==> config.mk <==
export PLATFORM = ihp-sg13g2
export DESIGN_NAME = buffer_idex_ctl
export DESIGN_NICKNAME = d
export VERILOG_FILES = /design/src/rtl/buffer_idex_ctl.sv
export SDC_FILE = /design/constraint.sdc
export NUM_CORES = 1
export LEC_CHECK = 0
export ABC_AREA = 1
export ABC_CLOCK_PERIOD_IN_PS = 800
export BUFFER_PORTS_ARGS = -buffer_cell sg13g2_buf_2
export CAP_MARGIN = 40
export CORE_MARGIN = 25
export CORE_UTILIZATION = 45
export DETAILED_ROUTE_END_ITERATION = 12
export PLACE_DENSITY = 0.88
export SYNTH_ARGS = -nofsm -noshare
export SYNTH_HDL_FRONTEND = slang
export SYNTH_SLANG_ARGS = --single-unit
==> constraint.sdc <==
create_clock -name clk -period 0.8 [get_ports clk]
set_input_delay 0.16 -clock clk [delete_from_list [all_inputs] [get_ports clk]]
set_output_delay 0.16 -clock clk [all_outputs]
set_load 0.02 [all_outputs]
==> src/rtl/buffer_idex_ctl.sv <==
// ID->EX pipeline register with a valid bit, stall (hold) and flush (bubble) control.
// Optional macro IDEX_PERF_EN adds saturating stall and bubble counters.
module buffer_idex_ctl #(
    parameter int XLEN    = 64,
    parameter int REG_AW  = 5,
    parameter int ALUOP_W = 2,
    parameter int FUN3_W  = 3,
    parameter int FUN7_W  = 7
) (
    input  logic               clk,
    input  logic               rst,
    input  logic               stall,
    input  logic               flush,
    input  logic               nextValid,
    input  logic               nextAluSRC,
    input  logic               nextBranch,
    input  logic               nextMemWrite,
    input  logic               nextMemRead,
    input  logic               nextMemToReg,
    input  logic               nextRegWrite,
    input  logic [REG_AW-1:0]  nextWrReg,
    input  logic [REG_AW-1:0]  nextRs1,
    input  logic [REG_AW-1:0]  nextRs2,
    input  logic [XLEN-1:0]    nextPC,
    input  logic [XLEN-1:0]    nextReg1,
    input  logic [XLEN-1:0]    nextReg2,
    input  logic [XLEN-1:0]    nextInme,
    input  logic [ALUOP_W-1:0] nextAluOp,
    input  logic [FUN3_W-1:0]  nextFun3,
    input  logic [FUN7_W-1:0]  nextFun7,
    output logic               actValid,
    output logic               actAluSRC,
    output logic               actBranch,
    output logic               actMemWrite,
    output logic               actMemRead,
    output logic               actMemToReg,
    output logic               actRegWrite,
    output logic [REG_AW-1:0]  actWrReg,
    output logic [REG_AW-1:0]  actRs1,
    output logic [REG_AW-1:0]  actRs2,
    output logic [XLEN-1:0]    actPc,
    output logic [XLEN-1:0]    actReg1,
    output logic [XLEN-1:0]    actReg2,
    output logic [XLEN-1:0]    actInme,
    output logic [ALUOP_W-1:0] actAluOp,
    output logic [FUN3_W-1:0]  actFun3,
`ifdef IDEX_PERF_EN
    output logic [31:0]        stallCnt,
    output logic [31:0]        bubbleCnt,
`endif
    output logic [FUN7_W-1:0]  actFun7
);

    typedef struct packed {
        logic               valid;
        logic [5:0]         ctl;   // {AluSRC, Branch, MemWrite, MemRead, MemToReg, RegWrite}
        logic [REG_AW-1:0]  wrreg;
        logic [REG_AW-1:0]  rs1;
        logic [REG_AW-1:0]  rs2;
        logic [XLEN-1:0]    pc;
        logic [XLEN-1:0]    reg1;
        logic [XLEN-1:0]    reg2;
        logic [XLEN-1:0]    inme;
        logic [ALUOP_W-1:0] aluop;
        logic [FUN3_W-1:0]  fun3;
        logic [FUN7_W-1:0]  fun7;
    } slot_t;

    slot_t slot_q, slot_d;

    always_comb begin
        slot_d = slot_q;
        if (flush) begin
            slot_d = '0;
        end else if (!stall) begin
            slot_d.valid = nextValid;
            // Controls are gated so an invalid slot can never write regfile/memory.
            slot_d.ctl   = nextValid ? {nextAluSRC, nextBranch, nextMemWrite,
                                        nextMemRead, nextMemToReg, nextRegWrite} : 6'b0;
            slot_d.wrreg = nextWrReg;
            slot_d.rs1   = nextRs1;
            slot_d.rs2   = nextRs2;
            slot_d.pc    = nextPC;
            slot_d.reg1  = nextReg1;
            slot_d.reg2  = nextReg2;
            slot_d.inme  = nextInme;
            slot_d.aluop = nextAluOp;
            slot_d.fun3  = nextFun3;
            slot_d.fun7  = nextFun7;
        end
    end

    always_ff @(posedge clk) begin
        if (rst) slot_q <= '0;
        else     slot_q <= slot_d;
    end

    assign actValid    = slot_q.valid;
    assign actAluSRC   = slot_q.ctl[5];
    assign actBranch   = slot_q.ctl[4];
    assign actMemWrite = slot_q.ctl[3];
    assign actMemRead  = slot_q.ctl[2];
    assign actMemToReg = slot_q.ctl[1];
    assign actRegWrite = slot_q.ctl[0];
    assign actWrReg    = slot_q.wrreg;
    assign actRs1      = slot_q.rs1;
    assign actRs2      = slot_q.rs2;
    assign actPc       = slot_q.pc;
    assign actReg1     = slot_q.reg1;
    assign actReg2     = slot_q.reg2;
    assign actInme     = slot_q.inme;
    assign actAluOp    = slot_q.aluop;
    assign actFun3     = slot_q.fun3;
    assign actFun7     = slot_q.fun7;

`ifdef IDEX_PERF_EN
    logic [31:0] stallCnt_q, stallCnt_d, bubbleCnt_q, bubbleCnt_d;
    logic        stall_inc, bubble_inc;

    assign stall_inc  = stall & ~flush;
    assign bubble_inc = flush | (~stall & ~nextValid);

    always_comb begin
        stallCnt_d  = stallCnt_q;
        bubbleCnt_d = bubbleCnt_q;
        if (stall_inc && stallCnt_q != 32'hFFFF_FFFF)   stallCnt_d  = stallCnt_q + 32'd1;
        if (bubble_inc && bubbleCnt_q != 32'hFFFF_FFFF) bubbleCnt_d = bubbleCnt_q + 32'd1;
    end

    always_ff @(posedge clk) begin
        if (rst) begin
            stallCnt_q  <= '0;
            bubbleCnt_q <= '0;
        end else begin
            stallCnt_q  <= stallCnt_d;
            bubbleCnt_q <= bubbleCnt_d;
        end
    end

    assign stallCnt  = stallCnt_q;
    assign bubbleCnt = bubbleCnt_q;
`endif

endmodule
==> results of run 1 <==
what timing repair did:
action                                  4_1_cts  5_1_grt
hold endpoints to repair                     16       15
setup buffers                                 1       43
pin swaps                                     1        1
endpoints found under the setup margin      288      300
resized for setup                           153      525
hold buffers                                 16       15
synthesized netlist by cell type:
library cell / number
buf_2: 44
nand2_1: 574
inv_4: 1
buf_16: 13
dfrbpq_1: 290
nand3_1: 6
a21oi_2: 100
or2_1: 1
a21oi_1: 190
tiehi: 1
buf_8: 16
buf_1: 1
buf_4: 25
metrics by stage:
stage | std cells | power (W) | instance area [µm²] | utilization
2_1_floorplan | 1551 | 0.02179 | 25460 | -
3_3_place_gp | 2228 | 0.02306 | 31790 | 0.6278
3_5_place_dp | 2235 | 0.02316 | 31840 | 0.6288
4_1_cts | 2301 | 0.03594 | 35380 | 0.6988
5_1_grt | 2359 | 0.03816 | 39510 | 0.7804
6_report | 2359 | 0.03755 | 39510 | 0.7804
flip-flops by register name, indices dropped and copies added, names as in the netlist, 2 cells and up:
name / cells
actInme: 64
actPc: 64
actReg1: 64
actReg2: 64
actFun7: 7
actRs1: 5
actRs2: 5
actWrReg: 5
actFun3: 3
actAluOp: 2
report_power, final:
| group | total (W) | switching, W | internal [W] |
|---|---|---|---|
| clock network | 0.0131 | 0.00484 | 0.00825 |
| registers | 0.0206 | 0.000289 | 0.0203 |
| logic | 0.00384 | 0.00194 | 0.00190 |
critical path: stages:
cell	delay [ps]
buf_2	100
buf_16	100
buf_8	100
buf_8	90
buf_8	90
buf_2	110
nand2_1	120
a21oi_1	170
how the worst max path moves through the flow:
stage                      from  slack [ps]  cells past startpoint          end
detailed placement        stall        -760                      8   actReg2[5]
CTS                 actInme[62]          -8                      1  actInme[62]
finish                    stall         -90                      8  actReg2[25]
global placement          stall        -110                      7  actInme[58]
floorplan                   rst          40                      6   actMemRead
global route              stall         -60                      8    actPc[43]
final cells by class:
class / instances / area, µm²
flip-flops and latches: 290 / 14710
repair buffers: 857 / 13140
fillers: 1603 / 11120
multi-input cells: 871 / 7475
tie cells: 290 / 2105
clock buffers: 50 / 2072
inverters: 1 / 10.89
layer usage:
| layer | routed length (µm) | global-route usage | part of all wire | vias up |
|---|---|---|---|---|
| Metal3 | 39400 | 0.1924 | 0.38 | 1473 |
| Metal5 | 738 | 0.0004017 | 0.0071 | - |
| Metal2 | 49730 | 0.3394 | 0.48 | 7550 |
| Metal4 | 13490 | 0.01770 | 0.13 | 73 |
| Metal1 | - | - | - | 6223 |
logic make-up (layout without fill, tap and decap cells):
logic type | Yosys count | after routing | share of synthesized area
buffers and inverters | 100 | 908 | 0.07478
other | 1 | 290 | 0.0003106
AO/OA/AOI/OAI | 290 | 290 | 0.1359
AND/OR/NAND/NOR | 581 | 581 | 0.1810
flip-flops | 290 | 290 | 0.6080
==> out/results.tsv, run 1 <==
stage	metric	value	unit
floorplanning	Die H	277.9	µm
power_and_ir_drop	Pwr Density	950.4	nW/µm²
placement	hpwl dp	58.37	mm
clocking	Bufs on Longest Clock Path	3	
sta	fin crit period	889.2	ps
clocking	CTS tree	built	
synthesis	sequential share of the synthesized area	0.6080	
routing	drt drc	0	
global_route	first-pass GRT wire length	113.8	mm
floorplanning	Tapcells	0	
worst_hold_path	Hold Path Origin	nextInme[11]	
critical_path	reg2reg start	actReg2[25]	
routing	drt first pass iters	5	
global_route	vias in the first global route	13070	
critical_path	worst r2r dst	actReg2[25]	
critical_path	Setup crit start kind	primary input	
sta	Setup TNS	-553.5	ps
global_route	GRT Util Overall	0.1332	
clocking	clk root buf	buf_8	
synthesis	synth top area cells	dfrbpq_1 61%, nand2_1 18%, a21oi_1 7.4%, a21oi_2 6.2%, buf_16 2.5%	
clocking	Worst-path clk slew	30	ps
critical_path	R2R setup slack	90	ps
synthesis	Mean Syn Cell Area	18.51	µm²
clocking	clock sink count	290	
sta	Slew Limit Fails	0	
power_and_ir_drop	Leak Pwr	1229	nW
floorplanning	row count	59	
placement	GPL Wtd Cong	0.6384	
run_status	failing checks	negative setup slack	
floorplanning	Die Wd	277.9	µm
routing	vias per cell	6.494	
worst_hold_path	WHS Path Cells	3	
clocking	H-tree depth	3	
global_route	initial antenna violation count	0	
placement	PortBufs	583	
routing	Avg WL per Cell	43.82	µm
sta	Final Skew	0	ps
floorplanning	Die ar.	77210	µm²
floorplanning	I/O pin total	584	
global_route	largest net degree at the start of global routing	9	
worst_hold_path	Endpoint, Worst Hold	actInme[11]	
cells_and_area	Area growth, synth to finish	69.11	%
cells_and_area	fraction of layout cells with a size suffix above 1	0.4913	
routing	post-route ant nets	0	
placement	pre-CTS WS	-755.8	ps
synthesis	cells after synthesis	1262	
critical_path	Worst Reg2Reg Path Length in Cells	3	
sta	hold slack	31.53	ps
sta	setup ws final	-89.23	ps
worst_hold_path	Hold WC Path Type	in -> reg	
floorplanning	Core ar.	50630	µm²
critical_path	critical path class	in -> reg	
cells_and_area	commonest non-fill, non-tap cell in the layout	nand2_1	
sta	Tcrit/Tclk final	1.112	
synthesis	synthesized flop and latch total	290	
routing	initial DRC count	1650	
critical_path	CP Max Fanout	8	
sta	Max Clock Freq	1.125	GHz
floorplanning	initial core utilization	0.4615	
synthesis	Yosys top cell by area	dfrbpq_1	
critical_path	CP Capture Type	flop	
run	Max Cap Violations	0	
cells_and_area	# nets final	2651	
clocking	Clock Latency Late Sink	300	ps
sta	Final setup viols	22	
cells_and_area	antenna cells	0	
critical_path	critical path arrival	1050	ps
power_and_ir_drop	Max IR drop VDD	22.24	mV
run_status	outcome	finished with violations	
clocking	total CTS buffers	46	
routing	total wire length	103.4	mm
sta	max-fanout violation count	0	
critical_path	Worst EP required	960	ps
sta	Worst Tran Pin Value	173.8	ps
routing	Vias	15320	
synthesis	Cell variety after synth	13	
sta	unrepaired setup endpoints after global routing	true	
synthesis	Mapped Area	23370	µm²
synthesis	area share of the largest cell type after synthesis	0.6080	
synthesis	synth warn	1	
sta	Rel. slew slack	0.9307	
sta	Final Hold Violating Endpoints	0	
cells_and_area	most frequent cells in the layout	568 x nand2_1, 351 x buf_8, 334 x buf_2, 290 x tiehi, 276 x dfrbpq_2	
global_route	residual overflow from global routing	0	
Note: power is estimated with default switching activity, not from simulation.
==> inputs of run 2 (changes only) <==
- CELL_PAD_IN_SITES_DETAIL_PLACEMENT: unset -> 1
- CELL_PAD_IN_SITES_GLOBAL_PLACEMENT: unset -> 1
- CORE_UTILIZATION: 45 -> 35
- CTS_CLUSTER_SIZE: unset -> 4
==> run 2 against run 1 <==
The flow finishes with violations (max-fanout violations, negative setup slack). Register-to-register slack got worse by 170 ps. Sequential power about the same. Hold slack better by 150 ps. Global-route usage increased by 5.3 points. Routed wire length rose by 53%. Total power is 37% higher. Combinational power rose by 42%. Clock power grew 94%. Non-clock buffer count rose by 607. Critical endpoint is now actReg2[33]. Highest routed layer unchanged.
==> out/results.tsv, run 2 (same netlist as run 1, synthesis figures left out) <==
stage	metric	value	unit	change
floorplanning	Die H	308.4	µm	+11%
global_route	vias in the first global route	17780		+36%
global_route	initial antenna violation count	3		+3
floorplanning	I/O pin total	584		unchanged
cells_and_area	fraction of layout cells with a size suffix above 1	0.4041		-0.08720
power_and_ir_drop	Pwr Density	1054	nW/µm²	+11%
sta	fin crit period	917.9	ps	+28.65 ps
floorplanning	Tapcells	0		unchanged
clocking	clock sink count	290		unchanged
critical_path	Worst EP required	640	ps	-320 ps
cells_and_area	Area growth, synth to finish	109.0	%	
sta	Worst Tran Pin Value	264.9	ps	+91.03 ps
cells_and_area	most frequent cells in the layout	574 x nand2_1, 458 x buf_1, 365 x buf_8, 331 x buf_2		
critical_path	critical path class	reg -> out		
sta	Tcrit/Tclk final	1.147		+0.03581
routing	Avg WL per Cell	52.32	µm	+19%
clocking	CTS tree	built		
global_route	first-pass GRT wire length	185.3	mm	+63%
critical_path	CP Capture Type	output pin		
sta	Final setup viols	317		+1300%
floorplanning	Core ar.	65280	µm²	+29%
floorplanning	row count	67		+14%
cells_and_area	final core occ	0.7480		-0.03239
floorplanning	Die Wd	308.4	µm	+11%
placement	GPL Wtd Cong	0.6390		about the same
clocking	H-tree depth	4		+1
sta	unrepaired setup endpoints after global routing	true		
sta	Rel. slew slack	0.8944		-0.03631
placement	pre-CTS WS	-410.6	ps	+345.1 ps
sta	setup ws final	-117.9	ps	-28.65 ps
critical_path	worst path buffer plus inverter count	1		-5
routing	post-route ant nets	0		unchanged
floorplanning	Die ar.	95100	µm²	+23%
clocking	Worst-path clk slew	30	ps	about the same
routing	drt first pass iters	5		unchanged
run_status	failing checks	max-fanout violations, negative setup slack		
cells_and_area	# nets final	3302		+25%
critical_path	Largest stage delay, worst path	240	ps	+70 ps
cells_and_area	commonest non-fill, non-tap cell in the layout	nand2_1		
sta	Final Skew	0	ps	unchanged
placement	hpwl dp	64.17	mm	+10%
critical_path	critical path arrival	760	ps	-290 ps
power_and_ir_drop	Max IR drop VDD	38.73	mV	+74%
critical_path	Crit path max-delay family	flip-flops		
clocking	Bufs on Longest Clock Path	3		unchanged
global_route	residual overflow from global routing	0		unchanged
critical_path	critical path's slowest cell	dfrbpq_2		
clocking	Clock Latency Late Sink	410	ps	+110 ps
routing	Vias	19180		+25%
run	Max Cap Violations	0		unchanged
run_status	outcome	finished with violations		
floorplanning	initial core utilization	0.3579		-0.1035
sta	Max Clock Freq	1.089	GHz	-3.1%
critical_path	CP Max Fanout	2		-6
routing	initial DRC count	2440		+48%
sta	Final Hold Violating Endpoints	0		unchanged
power_and_ir_drop	Leak Pwr	1273	nW	+3.5%
clocking	clk root buf	buf_8		
critical_path	Setup crit start kind	flop		
worst_hold_path	Hold WC Path Type	in -> reg		
routing	vias per cell	6.356		-2.1%
placement	PortBufs	583		unchanged
clocking	total CTS buffers	90		+96%
sta	Slew Limit Fails	0		unchanged
critical_path	critical-path cell list	buf_8		
sta	max-fanout violation count	1		+1
routing	total wire length	157.9	mm	+53%
global_route	GRT Util Overall	0.1862		+0.05303
routing	drt drc	0		unchanged
global_route	largest net degree at the start of global routing	17		+8
## run 2: changes by cell type in the layout (fill, tap and decap cells not counted), sizes merged
cell and change:
antennanp +3, buf +395, dlygate4sd3 +259, inv +1
## run 2: per-layer routing
metal / vias up / GRT usage / wire, µm
Metal4: 56 / 0.04583 / 20520
Metal3: 1650 / 0.2536 / 60360
Metal2: 9939 / 0.4718 / 76280
Metal5: - / 0.0009080 / 705
Metal1: 7531 / - / -
## run 2: final cells by class
type	count	area (µm²)
flip-flops and latches	290	14730
fillers	3802	16450
multi-input cells	871	7472
tie cells	290	2105
repair buffers	1464	20110
inverters	1	10.89
diodes	3	16.33
clock buffers	97	4378
clock inverters	1	7.258
## run 2: through the flow
stage | setup TNS, ps | instance area (µm²) | power [W] | hold WS [ps] | instances
2_1_floorplan | 0 | 25460 | 0.02179 | 266.1 | 1551
3_3_place_gp | -38820 | 32020 | 0.02318 | 286.4 | 2231
3_5_place_dp | -49820 | 32030 | 0.02328 | 287.8 | 2232
4_1_cts | -23980 | 47380 | 0.04913 | 114.0 | 2827
5_1_grt | -32810 | 48830 | 0.05209 | 146.9 | 3017
6_report | -17820 | 48830 | 0.05148 | 179.7 | 3017
## run 2: power breakdown
part           internal, W  switching [W]  total (W)
combinational      0.00277        0.00267    0.00545
clock               0.0175        0.00787     0.0254
sequential          0.0204       0.000324     0.0207
total               0.0406         0.0109     0.0515
## run 2: what timing repair did
item	4_1_cts	5_1_grt
gates resized for setup	676	15
setup endpoints to repair	291	301
endpoints found under the hold margin	290	0
hold buffers	290	0
pin swaps	0	1
gates cloned	0	0
setup buffers	207	187
## run 2: final timing paths
path	startpoint	to	slack, ps	cells past startpoint
max	actReg2[33]	actReg2[33]	-120	1
max reg2reg	actReg2[48]	actReg2[48]	-80	4
min	stall	actPc[37]	180	4
min reg2reg	actReg1[32]	actReg1[32]	320	2
## run 2: worst reg2reg max path, delay by kind of cell, from the launching register on
kind	cells	stage delay (ps)
AOI/OAI and AO/OA	1	230
DFF	1	220
buffers and inverters	2	170
and+or+nand+nor	1	80
==> inputs of run 3 (changes only) <==
- CORE_MARGIN: 25 -> unset
- RECOVER_POWER: unset -> 100
==> run 3 against run 2 <==
The run still ends with max-fanout violations, negative setup slack unresolved. Largest cell class unchanged. Total power is 0.12% lower. Fmax is 11% lower. Via count is 0.74% higher.
==> out/results.tsv, run 3 (same netlist as run 1, synthesis figures left out) <==
stage	metric	value	unit	change
cells_and_area	commonest non-fill, non-tap cell in the layout	nand2_1		
global_route	initial antenna violation count	5		+2
critical_path	CP Max Fanout	8		+6
global_route	GRT Util Overall	0.2016		+0.01535
power_and_ir_drop	switch share	0.2127		+0.001646
clocking	Bufs on Longest Clock Path	3		unchanged
run_status	failing checks	max-fanout violations, negative setup slack		
routing	post-route ant nets	0		unchanged
sta	Final Hold Violating Endpoints	0		unchanged
critical_path	critical path arrival	1280	ps	+520 ps
clocking	clock sink count	290		unchanged
routing	Metal4 Wirelength	22.81	mm	+11%
cells_and_area	Fill cells	3858		+1.5%
critical_path	Setup crit start kind	primary input		
cells_and_area	most frequent cells in the layout	573 x nand2_1, 455 x buf_1, 335 x buf_8, 326 x buf_2		
power_and_ir_drop	sequential share of power	0.402		about the same
global_route	vias in the first global route	17630		-0.87%
global_route	largest net degree at the start of global routing	17		unchanged
clocking	H-tree depth	4		unchanged
power_and_ir_drop	Pwr Density	1069	nW/µm²	+1.4%
power_and_ir_drop	clock share of power	0.495		+0.003
cells_and_area	# nets final	3279		-0.70%
sta	fin crit period	1033	ps	+114.8 ps
sta	Rel. slew slack	0.8971		+0.002716
cells_and_area	fraction of layout cells with a size suffix above 1	0.3885		-0.01562
run_status	outcome	finished with violations		
floorplanning	Die H	293.4	µm	-4.9%
clocking	total CTS buffers	90		unchanged
critical_path	Worst EP required	1050	ps	+410 ps
critical_path	critical path class	in -> reg		
floorplanning	I/O pin total	584		unchanged
routing	drt first pass iters	5		unchanged
floorplanning	Tapcells	0		unchanged
power_and_ir_drop	NetSw	0.01094	W	+0.66%
sta	setup ws final	-232.7	ps	-114.8 ps
global_route	first-pass GRT wire length	182.6	mm	-1.4%
sta	max-fanout violation count	1		unchanged
sta	Max Clock Freq	0.9683	GHz	-11%
sta	unrepaired setup endpoints after global routing	true		
floorplanning	initial core utilization	0.3579		unchanged
placement	pre-CTS WS	-345.5	ps	+65.12 ps
sta	Tcrit/Tclk final	1.291		+0.1435
routing	WL Metal3	59.05	mm	-2.2%
routing	Vias	19320		+0.74%
power_and_ir_drop	Leak Pwr	1303	nW	+2.4%
routing	vias per cell	6.450		+1.5%
routing	DRT Metal2 WL	73.28	mm	-3.9%
cells_and_area	Multi-input gate area	7381	µm²	-1.2%
critical_path	CP Capture Type	flop		
placement	GPL Wtd Cong	0.6094		-4.6%
sta	Final Skew	0	ps	unchanged
sta	Slew Limit Fails	0		unchanged
sta	Worst Tran Pin Value	258.0	ps	-6.811 ps
cells_and_area	Area growth, synth to finish	105.8	%	
routing	Avg WL per Cell	52.08	µm	-0.47%
power_and_ir_drop	Comb pwr share	0.103		-0.003
placement	Inst Count DP	2236		+0.18%
clocking	CTS tree	built		
worst_hold_path	Hold WC Path Type	in -> reg		
floorplanning	Die Wd	293.4	µm	-4.9%
routing	initial DRC count	2550		+4.5%
floorplanning	Die ar.	86070	µm²	-9.5%
routing	total wire length	156.0	mm	-1.2%
routing	drt drc	0		unchanged
clocking	Worst-path clk slew	20	ps	about the same
clocking	Clock Latency Late Sink	420	ps	about the same
cells_and_area	Sequential Area	14700	µm²	-0.23%
global_route	residual overflow from global routing	0		unchanged
placement	hpwl dp	58.81	mm	-8.4%
placement	PortBufs	583		unchanged
cells_and_area	Cell Count, Final, Fillers Out	2995		-0.73%
power_and_ir_drop	Max IR drop VDD	53.96	mV	+39%
clocking	clk root buf	buf_8		
power_and_ir_drop	Int Power	0.04048	W	-0.32%
floorplanning	row count	67		unchanged
run	Max Cap Violations	0		unchanged
floorplanning	Core ar.	65280	µm²	unchanged
sta	Final setup viols	467		+47%
run 3: layout make-up:
class | count | area share
Tie cell | 290 | 0.04377
Timing Repair Buffer | 1441 | 0.4052
Sequential cell | 290 | 0.3056
Inverter | 1 | 0.0002264
Multi-Input combinational cell | 871 | 0.1535
Clock inverter | 1 | 0.0001509
Antenna cell | 4 | 0.0004527
Clock buffer | 97 | 0.09104
run 3: power by group through the flow:
stage	combinational (W)	clock [W]	sequential [W]
2_1_floorplan	0.00111	0	0.0207
3_3_place_gp	0.00267	0	0.0205
3_5_place_dp	0.00275	0	0.0205
4_1_cts	0.00445	0.0240	0.0206
5_1_grt	0.00544	0.0258	0.0207
6_report	0.00529	0.0254	0.0207
run 3: timing repair:
item | 4_1_cts | 5_1_grt
pin swaps | 0 | 1
gates resized for setup | 635 | 15
hold buffers | 290 | 0
setup endpoints to repair | 290 | 321
setup buffers | 199 | 168
hold endpoints to repair | 290 | 0
run 3: worst paths after layout:
path	endpoint	cells past startpoint	slack [ps]	start
worst min register to register	actPc[1]	2	330	actPc[1]
worst max register to register	actReg1[17]	4	-90	actReg1[17]
worst min-delay path	actReg1[8]	3	100	flush
worst max-delay path	actAluOp[1]	8	-230	stall
run 3: critical path, stage by stage:
cell and delay (ps):
buf_1 160, inv_4 90, buf_8 120, buf_2 160, buf_8 110, buf_1 190
nand2_1 100, a21oi_1 190
run 3: per-layer routing:
metal | GRT usage | vias up | share of wire
Metal2 | 0.5042 | 9937 | 0.47
Metal3 | 0.2716 | 1839 | 0.38
Metal1 | - | 7478 | -
Metal4 | 0.05443 | 63 | 0.15
Metal5 | 0.004344 | - | 0.0054
run 3: per-stage QoR:
| stage | hold slack (ps) | utilization | setup TNS [ps] | area [µm²] | power (W) |
|---|---|---|---|---|---|
| 5_1_grt | 60.82 | 0.7367 | -48860 | 48090 | 0.05198 |
| 2_1_floorplan | 266.1 | - | 0 | 25460 | 0.02179 |
| 6_report | 102.3 | 0.7367 | -33420 | 48090 | 0.05142 |
| 3_5_place_dp | 289.0 | 0.4884 | -46610 | 31880 | 0.02323 |
| 3_3_place_gp | 282.9 | 0.4879 | -34580 | 31850 | 0.02313 |
| 4_1_cts | 36.90 | 0.7228 | -23340 | 47180 | 0.04903 |
